--- src/rtl/tmvp_stream_sequencer.sv ---
// Stream sequencer for one Toeplitz matrix-vector product. It reads the first row, the first
// column and the vector from synchronous-read buffers and feeds the multiplier 2N-1 beats in
// order. The N product words are then written to the result buffer and done is pulsed.
module tmvp_stream_sequencer #(
    parameter int unsigned N          = 16,
    parameter int unsigned DATA_WIDTH = 8,
    parameter int unsigned ADDR_WIDTH = $clog2(N)
) (
    input  logic                  clk,
    input  logic                  reset,
    input  logic                  start,
    output logic                  busy,
    output logic                  done,
    output logic                  err,
    output logic                  mat_rd_en,
    output logic                  mat_rd_sel,
    output logic [ADDR_WIDTH-1:0] mat_rd_addr,
    input  logic [DATA_WIDTH-1:0] mat_rd_data,
    output logic                  vec_rd_en,
    output logic [ADDR_WIDTH-1:0] vec_rd_addr,
    input  logic [DATA_WIDTH-1:0] vec_rd_data,
    output logic [DATA_WIDTH-1:0] mul_tdata_row,
    output logic [DATA_WIDTH-1:0] mul_tdata_vec,
    output logic                  mul_tvalid,
    input  logic [DATA_WIDTH-1:0] mul_out_tdata,
    input  logic                  mul_out_tvalid,
    output logic                  res_wr_en,
    output logic [ADDR_WIDTH-1:0] res_wr_addr,
    output logic [DATA_WIDTH-1:0] res_wr_data
);

    // One extra bit so the issue index reaches 2N-2 and the output count reaches N.
    localparam int unsigned CntWidth = ADDR_WIDTH + 1;
    localparam logic [CntWidth-1:0] KLast  = CntWidth'(2 * N - 2);
    localparam logic [CntWidth-1:0] NumOut = CntWidth'(N);
    localparam logic [CntWidth-1:0] One    = CntWidth'(1);

    typedef enum logic [2:0] {StIdle, StIssue, StDrain, StCollect, StDone} state_e;

    state_e                state_q, state_d;
    logic [CntWidth-1:0]   k_q, k_d;
    logic [CntWidth-1:0]   count_q, count_d;
    logic                  drain_q, drain_d;
    logic                  err_d;
    logic                  active, wr_fire, stray;

    logic                  busy_d, done_d;
    logic                  mat_rd_en_d, mat_rd_sel_d, vec_rd_en_d;
    logic [ADDR_WIDTH-1:0] rd_addr_d;
    logic                  issue_d, hi_d;

    // Read-response stage: data arrives one cycle after the strobe.
    logic                  rsp_valid_q, rsp_zero_q;

    // Result collection: zero-latency write of each accepted multiplier output.
    always_comb begin
        active      = (state_q == StIssue) || (state_q == StDrain) || (state_q == StCollect);
        wr_fire     = active && mul_out_tvalid && (count_q != NumOut);
        stray       = mul_out_tvalid && !wr_fire;
        res_wr_en   = wr_fire;
        res_wr_addr = wr_fire ? count_q[ADDR_WIDTH-1:0] : '0;
        res_wr_data = wr_fire ? mul_out_tdata : '0;
    end

    // State and counter registers.
    always_ff @(posedge clk or posedge reset) begin
        if (reset) begin
            state_q <= StIdle;
            k_q     <= '0;
            count_q <= '0;
            drain_q <= 1'b0;
            err     <= 1'b0;
        end else begin
            state_q <= state_d;
            k_q     <= k_d;
            count_q <= count_d;
            drain_q <= drain_d;
            err     <= err_d;
        end
    end

    // Next-state and counter logic.
    always_comb begin
        state_d = state_q;
        k_d     = k_q;
        count_d = count_q;
        drain_d = drain_q;
        err_d   = err_q_or_stray();
        if (wr_fire) begin
            count_d = count_q + One;
        end
        unique case (state_q)
            StIdle: begin
                if (start) begin
                    state_d = StIssue;
                    k_d     = '0;
                    count_d = '0;
                    err_d   = stray;
                end
            end
            StIssue: begin
                if (k_q == KLast) begin
                    state_d = StDrain;
                    drain_d = 1'b0;
                end else begin
                    k_d = k_q + One;
                end
            end
            StDrain: begin
                if (drain_q) begin
                    state_d = StCollect;
                end else begin
                    drain_d = 1'b1;
                end
            end
            StCollect: begin
                // Look at the post-write count so the Nth write is followed directly by done.
                if (count_d == NumOut) begin
                    state_d = StDone;
                end
            end
            StDone: begin
                state_d = StIdle;
            end
            default: begin
                state_d = StIdle;
            end
        endcase
    end

    function automatic logic err_q_or_stray();
        return err | stray;
    endfunction

    // Next values of the registered status and read-port outputs.
    always_comb begin
        issue_d      = (state_d == StIssue);
        hi_d         = (k_d >= NumOut);
        busy_d       = (state_d != StIdle);
        done_d       = (state_d == StDone);
        mat_rd_en_d  = issue_d;
        mat_rd_sel_d = issue_d && hi_d;
        vec_rd_en_d  = issue_d && !hi_d;
        rd_addr_d    = '0;
        if (issue_d) begin
            // Row is walked backwards from N-1, then column forwards from 1.
            rd_addr_d = hi_d ? ADDR_WIDTH'(k_d - NumOut + One)
                             : ADDR_WIDTH'(NumOut - One - k_d);
        end
    end

    // Registered outputs and the beat pipeline.
    always_ff @(posedge clk or posedge reset) begin
        if (reset) begin
            busy          <= 1'b0;
            done          <= 1'b0;
            mat_rd_en     <= 1'b0;
            mat_rd_sel    <= 1'b0;
            mat_rd_addr   <= '0;
            vec_rd_en     <= 1'b0;
            vec_rd_addr   <= '0;
            rsp_valid_q   <= 1'b0;
            rsp_zero_q    <= 1'b0;
            mul_tvalid    <= 1'b0;
            mul_tdata_row <= '0;
            mul_tdata_vec <= '0;
        end else begin
            busy          <= busy_d;
            done          <= done_d;
            mat_rd_en     <= mat_rd_en_d;
            mat_rd_sel    <= mat_rd_sel_d;
            mat_rd_addr   <= rd_addr_d;
            vec_rd_en     <= vec_rd_en_d;
            vec_rd_addr   <= vec_rd_en_d ? rd_addr_d : '0;
            rsp_valid_q   <= mat_rd_en;
            rsp_zero_q    <= mat_rd_en && !vec_rd_en;
            mul_tvalid    <= rsp_valid_q;
            mul_tdata_row <= rsp_valid_q ? mat_rd_data : '0;
            mul_tdata_vec <= (rsp_valid_q && !rsp_zero_q) ? vec_rd_data : '0;
        end
    end

endmodule

--- config.mk ---
export PLATFORM = ihp-sg13g2
export DESIGN_NAME = tmvp_stream_sequencer
export DESIGN_NICKNAME = d
export VERILOG_FILES = /design/src/rtl/tmvp_stream_sequencer.sv
export SDC_FILE = /design/constraint.sdc
export NUM_CORES = 1
export LEC_CHECK = 0
export BUFFER_PORTS_ARGS = -buffer_cell sg13g2_buf_2
export CORE_ASPECT_RATIO = 1.1
export CORE_MARGIN = 18
export CORE_UTILIZATION = 50
export CTS_CLUSTER_SIZE = 6
export DETAILED_ROUTE_END_ITERATION = 6
export HOLD_SLACK_MARGIN = 0.1
export PLACE_DENSITY = 0.77
export REMOVE_ABC_BUFFERS = 1
export SYNTH_ARGS = -nofsm -noshare
export SYNTH_HDL_FRONTEND = slang
export SYNTH_SLANG_ARGS = --single-unit
--- constraint.sdc ---
create_clock -name clk -period 1.52 [get_ports clk]
set_input_delay 0.228 -clock clk [delete_from_list [all_inputs] [get_ports clk]]
set_output_delay 0.228 -clock clk [all_outputs]
set_load 0.05 [all_outputs]
--- ihp-sg13g2_excerpts/config.mk ---
# Excerpt of ihp-sg13g2/config.mk
# A value set with ?= is a default, which the design's own settings replace.
export DONT_USE_CELLS += \
sg13g2_lgcp_1 \
sg13g2_sighold \
sg13g2_slgcp_1 \
sg13g2_dfrbp_2
export IO_PLACER_V ?= Metal2
export IO_PLACER_H ?= Metal3
export CORE_MARGIN ?= 17.5
export PLACE_DENSITY ?= 0.65
export MIN_ROUTING_LAYER    ?= Metal2
export MAX_ROUTING_LAYER    ?= Metal5
--- ihp-sg13g2_excerpts/tech.lef ---
# Excerpt of ihp-sg13g2/lef/sg13g2_tech.lef
LAYER Metal2
  TYPE ROUTING ;
  DIRECTION VERTICAL ;
  PITCH 0.48 ;
  WIDTH 0.20 ;
END Metal2
LAYER Metal3
  TYPE ROUTING ;
  DIRECTION HORIZONTAL ;
  PITCH 0.42 ;
  WIDTH 0.20 ;
END Metal3
LAYER Metal4
  TYPE ROUTING ;
  DIRECTION VERTICAL ;
  PITCH 0.48 ;
  WIDTH 0.20 ;
END Metal4
LAYER Metal5
  TYPE ROUTING ;
  DIRECTION HORIZONTAL ;
  PITCH 0.42 ;
  WIDTH 0.20 ;
END Metal5
# Excerpt of ihp-sg13g2/lef/sg13g2_stdcell.lef
SITE CoreSite
  CLASS CORE ;
  SIZE 0.48 BY 3.78 ;
END CoreSite
--- ihp-sg13g2_excerpts/setRC.tcl ---
# Excerpt of ihp-sg13g2/setRC.tcl
# Resistance in kohm and capacitance in pF, per um of wire. Final timing uses extracted values instead.
set_layer_rc -layer Metal2 -resistance 2.53519E-03 -capacitance 1.69121E-04
set_layer_rc -layer Metal3 -resistance 1.54329E-03 -capacitance 1.82832E-04
set_layer_rc -layer Metal4 -resistance 6.31424E-04 -capacitance 1.66454E-04
set_layer_rc -layer Metal5 -resistance 6.84051E-04 -capacitance 8.57431E-05
set_wire_rc -signal -resistance 2.07259E-03 -capacitance 1.73072E-04
set_wire_rc -clock -resistance 2.48603E-03 -capacitance 1.44812E-04
--- ihp-sg13g2_excerpts/cells.lib ---
/* Excerpt of the cell library that the flow read, with its values unchanged. It holds, for a
   selection of cell families, the type with the most total area after synthesis of run 1. Some
   cells of the worst setup path after layout of run 1 are included. Delay tables are given for some
   arcs of that path. Other cells, attributes and tables are omitted. */
/* ihp-sg13g2/lib/sg13g2_stdcell_typ_1p20V_25C.lib */
library (sg13g2_stdcell_typ_1p20V_25C) {
  delay_model : table_lookup;
  capacitive_load_unit (1,pf);
  leakage_power_unit : "1pW";
  time_unit : "1ns";
  voltage_unit : "1V";
  nom_temperature : 25;
  nom_voltage : 1.2;
  operating_conditions (sg13g2_stdcell_typ_1p20V_25C) {
    process : 1;
    temperature : 25;
    voltage : 1.2;
  }
  lu_table_template (TIMING_DELAY_7x7ds1) {
    variable_1 : input_net_transition;
    variable_2 : total_output_net_capacitance;
  }
  cell (sg13g2_a21oi_1) {
    area : 9.072;
    cell_leakage_power : 114.477;
    pin (Y) {
      direction : "output";
      function : "!((A1*A2)+B1)";
    }
    pin (A1) {
      direction : "input";
      capacitance : 0.00301392;
    }
    pin (A2) {
      direction : "input";
      capacitance : 0.00304949;
    }
    pin (B1) {
      direction : "input";
      capacitance : 0.00287829;
    }
  }
  cell (sg13g2_and2_1) {
    area : 9.072;
    cell_leakage_power : 137.61;
    pin (X) {
      direction : "output";
      function : "(A*B)";
      timing () {
        related_pin : "B";
        timing_sense : positive_unate;
        timing_type : combinational;
        cell_fall (TIMING_DELAY_7x7ds1) {
          index_1 ("0.0186, 0.0966, 0.174, 0.3294, 0.6408, 1.263, 2.5074");
          index_2 ("0.001, 0.0234, 0.039, 0.0648, 0.108, 0.18, 0.3");
          values ( \
            "0.0614448, 0.117965, 0.153018, 0.210706, 0.306659, 0.466508, 0.732921", \
            "0.0973659, 0.155017, 0.190214, 0.247848, 0.344, 0.503835, 0.770086", \
            "0.120862, 0.179861, 0.215178, 0.272913, 0.36892, 0.528953, 0.795142", \
            "0.154212, 0.216689, 0.252002, 0.309939, 0.406068, 0.566132, 0.832455", \
            "0.199945, 0.269128, 0.304506, 0.362277, 0.458214, 0.618285, 0.88465", \
            "0.256306, 0.336777, 0.373573, 0.431159, 0.526749, 0.68673, 0.952606", \
            "0.325908, 0.424188, 0.463893, 0.524454, 0.62005, 0.77953, 1.04597" \
          );
        }
      }
    }
    pin (A) {
      direction : "input";
      capacitance : 0.00254256;
    }
    pin (B) {
      direction : "input";
      capacitance : 0.00253612;
    }
  }
  cell (sg13g2_dfrbpq_1) {
    area : 48.9888;
    cell_leakage_power : 510.516;
    pin (Q) {
      direction : "output";
      function : "IQ";
    }
    pin (CLK) {
      direction : "input";
      capacitance : 0.00276968;
    }
    pin (D) {
      direction : "input";
      capacitance : 0.00141962;
    }
    pin (RESET_B) {
      direction : "input";
      capacitance : 0.00508666;
    }
    ff (IQ,IQN) {
      clear : "RESET_B'";
      clocked_on : "CLK";
      next_state : "D";
    }
  }
  cell (sg13g2_nor2_1) {
    area : 7.2576;
    cell_leakage_power : 82.9235;
    pin (Y) {
      direction : "output";
      function : "!(A+B)";
    }
    pin (A) {
      direction : "input";
      capacitance : 0.00304068;
    }
    pin (B) {
      direction : "input";
      capacitance : 0.00291906;
    }
  }
  cell (sg13g2_nor3_1) {
    area : 9.072;
    pin (Y) {
      direction : "output";
      function : "!(A+B+C)";
      timing () {
        related_pin : "A";
        timing_sense : negative_unate;
        timing_type : combinational;
        cell_rise (TIMING_DELAY_7x7ds1) {
          index_1 ("0.0186, 0.0966, 0.174, 0.3294, 0.6408, 1.263, 2.5074");
          index_2 ("0.001, 0.0234, 0.039, 0.0648, 0.108, 0.18, 0.3");
          values ( \
            "0.0767666, 0.275602, 0.412142, 0.637529, 1.01487, 1.64369, 2.69153", \
            "0.10234, 0.302984, 0.439952, 0.666129, 1.04405, 1.67329, 2.72087", \
            "0.117871, 0.324683, 0.461865, 0.68812, 1.06613, 1.6956, 2.74491", \
            "0.138629, 0.36402, 0.503558, 0.730314, 1.10864, 1.73853, 2.78774", \
            "0.162883, 0.429912, 0.579687, 0.813857, 1.19485, 1.82446, 2.87327", \
            "0.189889, 0.530382, 0.701577, 0.958264, 1.3575, 1.99605, 3.04455", \
            "0.23146, 0.67351, 0.885641, 1.18532, 1.63072, 2.31122, 3.38852" \
          );
        }
      }
    }
    pin (A) {
      direction : "input";
      capacitance : 0.00301098;
    }
    pin (B) {
      direction : "input";
      capacitance : 0.00302226;
    }
    pin (C) {
      direction : "input";
      capacitance : 0.00289876;
    }
  }
  cell (sg13g2_o21ai_1) {
    area : 9.072;
    cell_leakage_power : 126.64;
    pin (Y) {
      direction : "output";
      function : "!((A1+A2)*B1)";
    }
    pin (A1) {
      direction : "input";
      capacitance : 0.00337155;
    }
    pin (A2) {
      direction : "input";
      capacitance : 0.0033406;
    }
    pin (B1) {
      direction : "input";
      capacitance : 0.00320963;
    }
  }
}
# --- Yosys cells after proc, flatten, opt, wreduce, memory -nomap -nowiden ---
# Index checks and enable logic that the tools add are counted.
op_classes:
  bitwise_logic: 1
  n_addsub: 5
  eq_ne: 9
  order_cmp: 1
  reduce_logical: 17
  n_mux: 22
ops:
  columns: ["operator", "n"]
  rows:
  - ["$mux W5", 5]
  - ["$mux W8", 3]
  - ["$mux W4", 4]
  - ["$mux W3", 4]
  - ["$pmux W3 S4", 1]
  - ["$add A5 B1 Y5 const B", 2]
  - ["$eq A5 B5 Y1 const B", 2]
  - ["$pmux W5 S2", 1]
  - ["$logic_and A1 B1 Y1", 7]
  - ["$eq A3 B1 Y1 const B", 2]
  - ["$eq A3 B2 Y1 const B", 2]
  - ["$ge A5 B5 Y1 const B", 1]
  - ["$ne A5 B5 Y1 const B", 1]
  - ["$add A4 B1 Y4 const B", 1]
  - ["$logic_not A1 Y1", 4]
  - ["$sub A4 B1 Y4 const B", 1]
  - ["$sub A4 B4 Y4 const A", 1]
  - ["$eq A3 B3 Y1 const B", 1]
  - ["$logic_not A3 Y1", 1]
  - ["$mux W1", 3]
  - ["$reduce_bool A3 Y1", 1]
  - ["$logic_or A1 B1 Y1", 2]
  - ["$ne A2 B1 Y1 const B", 1]
  - ["$pmux W1 S2", 1]
  - ["3 further kinds", 3]
totals:
  inputBits: 28
  elab_cells: 72
  reg_bits: 47

# --- Longest topological paths before layout ---
# Gate-level depths: netlist of run 1.
logic_depth:
  depth_word: 12
  mapped_depth: 8

# --- Least setup slack after synthesis of run 1 ---
# Ideal clock, no wire load.
synth_path:
  kind: "register -> output"
  from: "register done (netlist name)"
  to: "output port res_wr_data[0]"
  t_required_ns: 1.292
  t_arrival_ns: 1.173
  slack_ns: 0.119
  stages_incl_launch_ff: 6
  cell_sequence: "dfrbpq_1 nand2b_1 nor2_1 and2_1 buf_2 and2_1"
synth_rtl:
  columns: ["element", "line", "source"]
  rows:
  - ["end: declaration", "29", "output logic [DATA_WIDTH-1:0] res_wr_data"]

# --- Worst setup path after layout of run 1 ---
layout_path:
  from: "register count_q[3]"
  to: "output port res_wr_data[2]"
layout_via:
  elab_chain_len: 3
layout_lines:
  columns: ["element", "line", "source"]
  rows:
  - ["start: declaration", "42", "logic [CntWidth-1:0] count_q, count_d;"]
  - ["start signal: assignment", "76", "count_q <= count_d;"]
  - ["$ne A5 B5 Y1", "58", "wr_fire = active && mul_out_tvalid && (count_q != NumOut);"]
  - ["$logic_and A1 B1 Y1", "58", null]
  - ["$mux W8", "62", "res_wr_data = wr_fire ? mul_out_tdata : '0;"]
# No other way between the ends.

# --- The excerpt's cells in the synthesized netlist of run 1 ---
synth_cell_usage:
  columns: ["lib_cell", "n", "area_um2"]
  rows:
  - ["dfrbpq_1", 46, 2253.5]
  - ["and2_1", 29, 263.1]
  - ["nor2_1", 22, 159.7]
  - ["o21ai_1", 11, 99.8]
  - ["a21oi_1", 7, 63.5]
  - ["nor3_1", 3, 27.2]
  - ["other types (25)", 67, 704.0]
  - ["total", 185, 3570.7]

# --- Worst setup path after layout of run 1, arc by arc ---
# Loads are pin plus wire capacitance. Wire resistance can move a delay away from a plain table lookup.
layout_path_start:
  kind: "register -> output"
  launch_clk_at_ns: 0.2196
layout_path_arcs:
  columns: ["lib_cell", "arc", "edge_in_out", "input_wire_delay_ns", "input_slew_ns", "output_load_pF", "cell_delay_ns", "t_out_ns"]
  rows:
  - ["dfrbpq_1", "CLK->Q", "rise->fall", 0.0000, 0.0422, 0.0252, 0.2243, 0.4440]
  - ["nor3_1", "A->Y", "fall->rise", 0.0003, 0.0831, 0.0054, 0.1368, 0.5811]
  - ["nand3_1", "C->Y", "rise->fall", 0.0000, 0.1121, 0.0066, 0.1222, 0.7033]
  - ["and2_1", "B->X", "fall->fall", 0.0000, 0.0894, 0.0143, 0.1282, 0.8315]
  - ["buf_2", "A->X", "fall->fall", 0.0000, 0.0544, 0.0273, 0.1132, 0.9448]
  - ["and2_1", "B->X", "fall->fall", 0.0003, 0.0541, 0.0040, 0.0854, 1.0304]
  - ["buf_2", "A->X", "fall->fall", 0.0000, 0.0243, 0.0572, 0.1362, 1.1667]
layout_path_end:
  t_arrival_ns: 1.1679
  t_required_ns: 1.2920
  slack_ns: 0.1241

==> results.md, run 1 <==
- Syn Area/Cell: 19.30 sq um
- Row count: 23
- Commonest cells post-synth: dfrbpq_1 (46), and2_1 (29), nor2_1 (22)
- # clock sinks: 46
- Wire per inst: around 23 microns
- Initial antenna violation count: 0
- Die height: 124.6 microns
- Synth Register Bits: 46
- Min-delay worst type: input port to flip-flop
- Routed Antenna Nets: 0
- P_leak: 186.9 nW
- DP HPWL: 5058 microns
- Die Width: 116.6 microns
- Count leader, synth: dfrbpq_1
- P&R area growth vs syn: 23.32%
- Final Cycle Share: a little over 90%
- DR WL Metal3: 2518 microns
- Power density over the cells: 1017 mW/mm^2
- First-pass GRT wire length: 9993 microns
- Worst-margin pin slew: 0.2898 ns
- Setup repair bufs after CTS: 0
- Antenna diode count: 0
- Hold Slack: 0.1480 ns
- # hold bufs at CTS: 0
- Hold endpoint: mul_tdata_vec[7]$_DFF_PP0_
- Vias/cell: 5.301
- Synth top area share: 63.11%
- Layout cell share with drive strength beyond 1: 32.97%
- 1st-iter DRT viols: 85
- Switching power: 0.001448 W
- Tapcells inserted: 0
- Sequential power share: 53.9%
- Worst R2R End: mat_rd_addr[3]$_DFF_PP0_
- Starting Density: 51.24%
- CP max stage cell: dfrbpq_1
- Number of global-route vias before repair: 1501
- Final Max Slew Viols: 0
- Metal4 wire len: roughly 110 microns
- Die area: about 0.015 sq mm
- Mapped Area: roughly 0.0036 sq mm
- Most used flip-flop cell after synthesis: dfrbpq_1
- GRT overflow: 0
- Multi-input gate area: 0.001181 sq mm
- Comb pwr share: 35.9%
- Crit path launch type: flip-flop
- Post-route setup TNS: 0 ns
- Max stage delay on crit path: 0.22 ns
- Drt first pass iters: 4
- Total track usage: 6.258%
- CP Class: flip-flop to output pin
- Worst-case vdd ir drop: 6.372 mV
- RSZ-0062 raised after global routing: no
- Synth cell types: 31
- Placed cell count: about 270
- Skew final: 0.003754 ns
- Flip-flop and latch area: approximately 0.0023 sq mm
- Layout Nets: 304
- Max-fanout violation count: 0
- Maximum fanout along the worst path: 8
- Fin crit period: around 1.4 ns
- Crit-path cells: nor3_1 -> nand3_1 -> and2_1 -> buf_2 -> and2_1 -> buf_2
- # DRC: 0
- Pint: between 0.003 and 0.004 W
- Clock-pin slew on the worst setup and hold paths: 0.04 ns
- Area leader, netlist: dfrbpq_1
- Warnings, synthesis: 1
- Total vias in the final route: 1463
- Clock share of power: 10.3%
- Final setup fails: 0
- Hold_sp: vec_rd_data[7]
- Clk Latency, worst-skew pair: ~0.22 ns
- Outcome: completed
- CP Capture Type: output pin
- CTS tree: built
- Power consumption: roughly 0.0045 W
- Relative slew margins: 88.44%
- Final wirelength: between 6000 and 7000 microns
- Fillers: 355
- I/O pins: 72
- Crit path DAT: 1.17 ns
- Metal2 Wirelength: 3687 microns
- Post-cts resize count: 0
- Largest net degree at the start of global routing: 9
- Non-Filler Instances: 276
- Critical Path RT: 1.29 ns
- R2r setup slk: 0.31 ns
- IO Port Bufs: 71
- Cells on worst reg2reg path: 6
- Max Cap Viol: 0
- Final hold vios: 0
- Synth top area cells: dfrbpq_1 (63%), and2_1 (7.4%), nor2_1 (4.5%), o21ai_1 (2.8%), a21oi_1 (1.8%)
- Clock Path Buffers: 2
- Switching share of total power: about 32%
- Clock root buffer: buf_4
- Worst r2r src: done$_DFF_PP0_
- CTS Buf Count: 9
- # H-tree levels: 3
- Synth Instances: around 190
- Core ar.: 0.006969 sq mm
- Sequential-to-total area share from yosys stat: between 60% and 70%
- F_max: 716.4 MHz
- GP Congestion: 0.5240
- Hold path depth: 2
layout by cell type (no fill, tap or decap), drive strengths merged:
| cell | Yosys | routed |
|---|---|---|
| buf | 5 | 94 |
| dfrbpq | 46 | 46 |
| and2 | 29 | 29 |
| nor2 | 22 | 22 |
| inv | 12 | 14 |
| o21ai | 11 | 11 |
| nand2b | 8 | 8 |
| a21oi | 7 | 7 |
| nor2b | 6 | 6 |
| nand3 | 4 | 4 |
| nand4 | 4 | 4 |
| nand2 | 4 | 4 |
| a21o | 4 | 4 |
| nor3 | 4 | 4 |
| or2 | 3 | 3 |
| or3 | 3 | 3 |
| mux2 | 3 | 3 |
| or4 | 2 | 2 |
| nor4 | 2 | 2 |
| xor2 | 2 | 2 |
| and3 | 2 | 2 |
| nand3b | 1 | 1 |
| xnor2 | 1 | 1 |
registers in the layout, summed over array words and instances (netlist names):
name           flops
state_q            2
mul_tdata_vec      8
k_q                5
err                1
rsp_valid_q        1
vec_rd_addr        4
busy               1
vec_rd_en          1
mul_tdata_row      8
mat_rd_addr        4
count_q            5
mul_tvalid         1
mat_rd_sel         1
mat_rd_en          1
drain_q            1
rsp_zero_q         1
done               1
kinds of logic (layout without fill, tap and decap cells):
group | Yosys count | count (layout) | synth area share [%]
and+or+nand+nor | 94 | 94 | 24.29
DFF | 46 | 46 | 63.11
AOI/OAI and AO/OA | 22 | 22 | 5.996
buffers and inverters | 17 | 108 | 3.811
xor gates and xnor gates | 3 | 3 | 1.220
muxes | 3 | 3 | 1.575
critical path, delay by kind of cell, from the launching register on:
family | cells | cell delay (ns)
buf+inv | 2 | 0.25
flops | 1 | 0.22
simple gates | 4 | 0.48
cell type report:
type / instances / area share, %
clock buffers: 9 / 2.967
clock inverters: 2 / 0.2472
inverters: 12 / 1.525
multi-input cells: 122 / 26.82
flip-flops and latches: 46 / 51.17
repair buffers: 85 / 17.26
how the worst max path moves through the flow:
stage,startpoint,end,slack (ns),cells after the start
2_1_floorplan,done$_DFF_PP0_,res_wr_data[0],0.05,4
3_3_place_gp,mul_out_tvalid,res_wr_data[0],0.32,7
3_5_place_dp,mul_out_tvalid,res_wr_data[7],0.26,7
4_1_cts,state_q[0]$_DFF_PP0_,res_wr_data[7],0.07,6
5_1_grt,count_q[3]$_DFF_PP0_,res_wr_data[7],0.006,6
6_report,count_q[3]$_DFF_PP0_,res_wr_data[2],0.12,6
power groups by stage:
stage               registers (W)  clock network (W)  logic, W
global route              0.00245           0.000521   0.00174
detailed placement        0.00243                  0   0.00162
CTS                       0.00241           0.000480   0.00162
finish                    0.00241           0.000460   0.00161
floorplan                 0.00283                  0  0.000738
global placement          0.00243                  0   0.00159
through the flow:
stage | worst slack, ns | cell area (sq um) | util, %
CTS | 0.07059 | 4402 | 63.16
global placement | 0.3179 | 4260 | 61.13
global route | 0.006074 | 4404 | 63.19
finish | 0.1241 | 4404 | 63.19
detailed placement | 0.2604 | 4260 | 61.13
floorplan | 0.05302 | 3502 | -
layer usage:
metal	vias up	global-route usage, %	part of all wire, %
Metal1	828	-	-
Metal4	0	0	1.8
Metal5	-	0	0
Metal3	15	8.905	40
Metal2	620	17.27	58
No activity file was read; power rests on OpenSTA's default activity.
==> run 2, diff against run 1 <==
--- a/config.mk
+++ b/config.mk
@@ -12,7 +12,7 @@
 export CTS_CLUSTER_SIZE = 6
 export DETAILED_ROUTE_END_ITERATION = 6
 export HOLD_SLACK_MARGIN = 0.1
-export PLACE_DENSITY = 0.77
+export PLACE_DENSITY = 0.81
 export REMOVE_ABC_BUFFERS = 1
 export SYNTH_ARGS = -nofsm -noshare
 export SYNTH_HDL_FRONTEND = slang
==> run 2 against run 1 <==
Sequential cell count unchanged. Critical path depth unchanged. Sequential power about the same. First-iteration DRC count increased by 20%. Global-route usage increased by 0.42 points. Clock skew decreased by 0.0010 ns. Clock-buffer cell count unchanged. Power increased by 0.81%. Via count increased by 3.6%. Critical path type unchanged. Largest cell class unchanged. Largest power group unchanged.
==> results.md, run 2 (synthesis gave the netlist of run 1 again) <==
- Final setup fails: 0 (unchanged)
- Die Width: 116.6 microns (unchanged)
- # DRC: 0 (unchanged)
- Power density over the cells: 1028 mW/mm^2 (+1.1%)
- Commonest non-fill, non-tap cell in the layout: buf_2
- Initial antenna violation count: 0 (unchanged)
- Relative slew margins: 88.23% (-0.22 points)
- Largest net degree at the start of global routing: 9 (unchanged)
- Hold_sp: vec_rd_data[5]
- Total track usage: 6.680% (+0.42 points)
- Die height: 124.6 microns (unchanged)
- R2r setup slk: 0.27 ns (-0.04 ns)
- Drt first pass iters: 4 (unchanged)
- Outcome: completed
- Delay-heaviest family, CP: simple AND/OR/NAND/NOR gates
- First-pass GRT wire length: 10570 microns (+5.8%)
- Final wirelength: 6796 microns (+7.5%)
- 1st-iter DRT viols: 102 (+20%)
- P_leak: 187.8 nW (+0.45%)
- Final hold vios: 0 (unchanged)
- Maximum fanout along the worst path: 8 (unchanged)
- Worst-case vdd ir drop: 8.018 mV (+26%)
- Tapcells inserted: 0 (unchanged)
- Antenna diode count: 0 (unchanged)
- # H-tree levels: 3 (unchanged)
- Buffers & Inverters on Critical Path: 2 (unchanged)
- Critical Path RT: 1.29 ns (about the same)
- Max-fanout violation count: 0 (unchanged)
- F_max: 713.4 MHz (-0.42%)
- Clk Latency, worst-skew pair: 0.23 ns (about the same)
- Worst-margin pin slew: 0.2952 ns (+0.005402 ns)
- CTS tree: built
- Post-route setup TNS: 0 ns (unchanged)
- Clock-pin slew on the worst setup and hold paths: 0.04 ns (about the same)
- Max stage delay on crit path: 0.22 ns (about the same)
- CTS Buf Count: 9 (unchanged)
- Wire per inst: 24.71 microns (+7.9%)
- Max Cap Viol: 0 (unchanged)
- Hold Slack: 0.1476 ns (-0.0003800 ns)
- Hold endpoint: mul_tdata_vec[5]$_DFF_PP0_
- Final Cycle Share: 92.22% (+0.39 points)
- DP HPWL: 5421 microns (+7.2%)
- CP Class: flip-flop to output pin
- Hold path depth: 2 (unchanged)
- Worst r2r src: state_q[1]$_DFF_PP0_
- Regs by FF count: mul_tdata_row: 8 flops, mul_tdata_vec: 8 flops
- P&R area growth vs syn: 22.92%
- Cell mode on critical path: buf_2
- Worst R2R End: mat_rd_addr[3]$_DFF_PP0_
- # clock sinks: 46 (unchanged)
- Core ar.: 0.006969 sq mm (unchanged)
- IO Port Bufs: 71 (unchanged)
- GP Congestion: 0.5294 (+1.0%)
- CP Capture Type: output pin
- Starting Density: 51.24% (unchanged)
- Cells on worst reg2reg path: 6 (unchanged)
- Vias/cell: 5.509 (+3.9%)
- Number of global-route vias before repair: 1555 (+3.6%)
- RSZ-0062 raised after global routing: no
- Clock root buffer: buf_4
- Most frequent cells in the layout: buf_2 (74), dfrbpq_1 (46), and2_1 (28)
- Min-delay worst type: input port to flip-flop
- I/O pins: 72 (unchanged)
- Clock Path Buffers: 2 (unchanged)
- Total vias in the final route: 1515 (+3.6%)
- Final Max Slew Viols: 0 (unchanged)
- Layout Nets: 303 (-0.33%)
- Skew final: 0.002727 ns (-0.001027 ns)
- Crit-path cells: nor3_1 -> nand3_1 -> and2_2 -> buf_2 -> and2_1 -> buf_2
- GRT overflow: 0 (unchanged)
- Crit path DAT: 1.17 ns (about the same)
- Routed Antenna Nets: 0 (unchanged)
- Layout cell share with drive strength beyond 1: 32.73% (-0.24 points)
- CP max stage cell: dfrbpq_1
- Crit path launch type: flip-flop
- Die area: 0.01453 sq mm (unchanged)
- Row count: 23 (unchanged)
- Fin crit period: 1.402 ns (+0.005899 ns)
==> run 2: cell types whose count changed in the layout (fill, tap and decap cells not counted) <==
cell,change
buf_2,-1
and2_2,+1
buf_1,+1
and2_1,-1
buf_4,-1
==> run 2: worst max-delay path by stage <==
stage,depth (start not counted),to,start,slack (ns)
after floorplan,4,res_wr_data[0],done$_DFF_PP0_,0.05
after CTS,6,res_wr_data[1],count_q[3]$_DFF_PP0_,0.05
final,6,res_wr_data[1],count_q[3]$_DFF_PP0_,0.12
after global placement,7,res_wr_data[2],mul_out_tvalid,0.32
after global routing,6,res_wr_data[1],count_q[3]$_DFF_PP0_,0.009
after detailed placement,7,res_wr_data[1],mul_out_tvalid,0.25
==> run 2: metrics by stage <==
stage / utilization [%] / total power [W] / cells / instance area (sq um) / worst slack, ns
2_1_floorplan: - / 0.003573 / 180 / 3502 / 0.05302
3_3_place_gp: 60.90 / 0.004008 / 264 / 4244 / 0.3200
3_5_place_dp: 60.90 / 0.004059 / 264 / 4244 / 0.2534
4_1_cts: 62.93 / 0.004532 / 275 / 4385 / 0.05271
5_1_grt: 62.98 / 0.004727 / 275 / 4389 / 0.009088
6_report: 62.98 / 0.004513 / 275 / 4389 / 0.1182
==> run 2: area by class of cell <==
class / instances / area, sq um
clock buffers: 9 / 130.6
clock inverters: 2 / 10.89
fillers: 356 / 2580
inverters: 12 / 67.13
multi-input cells: 122 / 1183
flip-flops and latches: 46 / 2253
repair buffers: 84 / 743.9
==> run 2: what timing repair did <==
action | 4_1_cts | 5_1_grt
gates resized for setup | 0 | 2
setup buffers | 0 | 0
endpoints found under the hold margin | 0 | 0
hold buffers | 0 | 0
setup endpoints to repair | 0 | 8
==> run 2: metal layers <==
layer   wire length, microns  global-route usage (%)  up-vias
Metal3                  2670                   9.246       21
Metal4                    83                 0.09868        0
Metal1                     -                       -      824
Metal5                     0                       0        -
Metal2                  4042                   18.68      670
==> run 2: report_power, final <==
| group | internal [W] | switching (W) |
|---|---|---|
| registers | 0.00224 | 0.000167 |
| clock network | 0.000221 | 0.000253 |
| logic | 0.000563 | 0.00107 |
==> run 3, diff against run 2 <==
==> constraint.sdc (replaced) <==
create_clock -name clk -period 1.5 [get_ports clk]
set_input_delay 0.225 -clock clk [delete_from_list [all_inputs] [get_ports clk]]
set_output_delay 0.225 -clock clk [all_outputs]
set_load 0.05 [all_outputs]
==> run 3 against run 2 <==
Register-to-register slack is essentially flat. Combinational power is essentially flat. Critical path depth is the same. Clock power grew 0.8%. Clock-buffer cell count is the same. Sequential cell count is the same. Sequential share of layout area shrank 0.21 points. First-iteration DRC count grew 35%. Non-clock buffer count grew 2. Sequential power is essentially flat. Worst setup slack lost 0.016 ns. Hold slack lost 0.0072 ns. Critical path type unchanged.
==> results.md, run 3 (synthesis gave the netlist of run 1 again) <==
- Clock-pin slew on the worst setup and hold paths: 0.04 ns (about the same)
- Placed Instance Area: 0.004249 sq mm (+0.13%)
- F_max: 715.3 MHz
- # H-tree levels: 3 (unchanged)
- Placed cell count: 265 (+0.38%)
- Switching power: 0.001492 W (+0.48%)
- Worst-case vdd ir drop: 6.725 mV (-16%)
- Wire per inst: 24.08 microns (-2.6%)
- Worst-margin pin slew: 0.2706 ns (-0.02469 ns)
- Max Cap Viol: 0 (unchanged)
- Most frequent cells in the layout: buf_2 (73), dfrbpq_1 (46), and2_1 (28)
- Vias/cell: 5.440 (-1.2%)
- PnR worst setup slack: 0.1020 ns (-0.01626 ns)
- # clock sinks: 46 (unchanged)
- I/O pins: 72 (unchanged)
- Non-Filler Instances: 277 (+0.73%)
- CTS tree: built
- Die area: 0.01453 sq mm (unchanged)
- Max-fanout violation count: 0 (unchanged)
- Comb pwr share: 36.2% (about the same)
- Clk Latency, worst-skew pair: 0.23 ns (about the same)
- P&R area growth vs syn: 23.42%
- Hold Slack: 0.1404 ns (-0.007229 ns)
- P_leak: 192.4 nW (+2.5%)
- Total track usage: 6.610% (-0.070 points)
- CTS Buf Count: 9 (unchanged)
- Pint: 0.003071 W (+1.4%)
- Post-route cell area: 0.004407 sq mm (+0.41%)
- Clock share of power: 10.5% (about the same)
- Power density over the cells: 1036 mW/mm^2 (+0.71%)
- Final Max Slew Viols: 0 (unchanged)
- Layout Nets: 305 (+0.66%)
- Cells on worst reg2reg path: 6 (unchanged)
- Commonest non-fill, non-tap cell in the layout: buf_2
- Largest net degree at the start of global routing: 9 (unchanged)
- Clock root buffer: buf_4
- Final hold vios: 0 (unchanged)
- Setup crit start: state_q[0]$_DFF_PP0_
- Tapcells inserted: 0 (unchanged)
- Crit path to: res_wr_data[3]
- R2r setup slk: 0.26 ns (about the same)
- Regs by FF count: mul_tdata_row: 8 flops, mul_tdata_vec: 8 flops
- Number of global-route vias before repair: 1554 (-0.064%)
- Final wirelength: 6669 microns (-1.9%)
- CP Class: flip-flop to output pin
- IO Port Bufs: 71 (unchanged)
- Dpl ws: 0.2502 ns (-0.003248 ns)
- Finished Core Util: 63.24% (+0.26 points)
- GRT overflow: 0 (unchanged)
- Worst R2R End: mat_rd_addr[3]$_DFF_PP0_
- Switching share of total power: 32.70% (-0.21 points)
- Layout cell share with drive strength beyond 1: 32.49% (-0.24 points)
- # hold bufs at CTS: 0 (unchanged)
- Outcome: completed
- Final Cycle Share: 93.20%
- Die height: 124.6 microns (unchanged)
- Row count: 23 (unchanged)
- Initial antenna violation count: 0 (unchanged)
- Drt first pass iters: 4 (unchanged)
- Core ar.: 0.006969 sq mm (unchanged)
- Skew final: 0.005160 ns (+0.002433 ns)
- Maximum fanout along the worst path: 8 (unchanged)
- Critical Path RT: 1.27 ns (-0.02 ns)
- Routed Antenna Nets: 0 (unchanged)
- Min-delay worst type: input port to flip-flop
- Final setup fails: 0 (unchanged)
- # DRC: 0 (unchanged)
- DP HPWL: 5266 microns (-2.9%)
- Fin crit period: 1.398 ns
- Crit path DAT: 1.17 ns (about the same)
- Relative slew margins: 89.21% (+0.98 points)
- Starting Density: 51.24% (unchanged)
- Antenna diode count: 0 (unchanged)
- 1st-iter DRT viols: 138 (+35%)
- Die Width: 116.6 microns (unchanged)
- Sequential power share: 53.4% (about the same)
- First-pass GRT wire length: 10440 microns (-1.2%)
- Clock Path Buffers: 2 (unchanged)
- Fillers: 330 (-7.3%)
- GP Congestion: 0.5315 (+0.40%)
- Total vias in the final route: 1507 (-0.53%)
- Crit path launch type: flip-flop
- CP Capture Type: output pin
- Worst r2r src: done$_DFF_PP0_
## run 3: changes by cell type in the layout (fill, tap and decap cells not counted)
cell      delta
buf_2        -1
nand2b_2     +1
buf_1        +3
nand2b_1     -1
## run 3: worst min path at each step
stage	startpoint	endpoint	slack, ns	depth (start not counted)
final	vec_rd_data[7]	mul_tdata_vec[7]$_DFF_PP0_	0.14	2
after detailed placement	mat_rd_en$_DFF_PP0_	rsp_valid_q$_DFF_PP0_	0.21	0
after CTS	vec_rd_data[7]	mul_tdata_vec[7]$_DFF_PP0_	0.13	2
after global routing	vec_rd_data[1]	mul_tdata_vec[1]$_DFF_PP0_	0.12	2
after floorplan	rsp_valid_q$_DFF_PP0_	mul_tvalid$_DFF_PP0_	0.26	0
after global placement	mat_rd_en$_DFF_PP0_	rsp_valid_q$_DFF_PP0_	0.20	0
## run 3: final cells by class
| cell class | instances | area [sq um] | share of cell area (%) |
|---|---|---|---|
| flip-flops and latches | 46 | 2253 | 51.13 |
| multi-input cells | 122 | 1188 | 26.97 |
| clock inverters | 2 | 10.89 | 0.2470 |
| clock buffers | 9 | 130.6 | 2.964 |
| repair buffers | 86 | 756.6 | 17.17 |
| inverters | 12 | 67.13 | 1.523 |
## run 3: routing by layer
| layer | vias up | global-route usage (%) | routed length, microns |
|---|---|---|---|
| Metal5 | - | 0 | 0 |
| Metal4 | 0 | 0.1316 | 80 |
| Metal3 | 16 | 8.637 | 2584 |
| Metal2 | 664 | 19.14 | 4004 |
| Metal1 | 827 | - | - |
## run 3: repair_timing
action / in CTS / in global routing
endpoints found under the setup margin: 0 / 8
resized for setup: 0 / 3
setup buffers: 0 / 1
## run 3: worst max-delay path, cell delays in order (launching register included)
cell and delay [ns]:
dfrbpq_1 0.23, nor2_1 0.10, nor2_1 0.10, and2_2 0.15, buf_2 0.11, and2_1 0.10
buf_2 0.15
## run 3: power by group through the flow
stage	registers [W]	clock network, W	logic [W]
6_report	0.00244	0.000478	0.00165
5_1_grt	0.00247	0.000540	0.00179
4_1_cts	0.00244	0.000494	0.00166
3_5_place_dp	0.00246	0	0.00165
3_3_place_gp	0.00245	0	0.00162
2_1_floorplan	0.00287	0	0.000748
## run 3: per-stage QoR
step	power (W)	setup TNS [ns]
after floorplan	0.003620	0
after global placement	0.004064	0
after detailed placement	0.004107	0
after CTS	0.004587	0
after global routing	0.004803	-0.0006065
final	0.004564	0
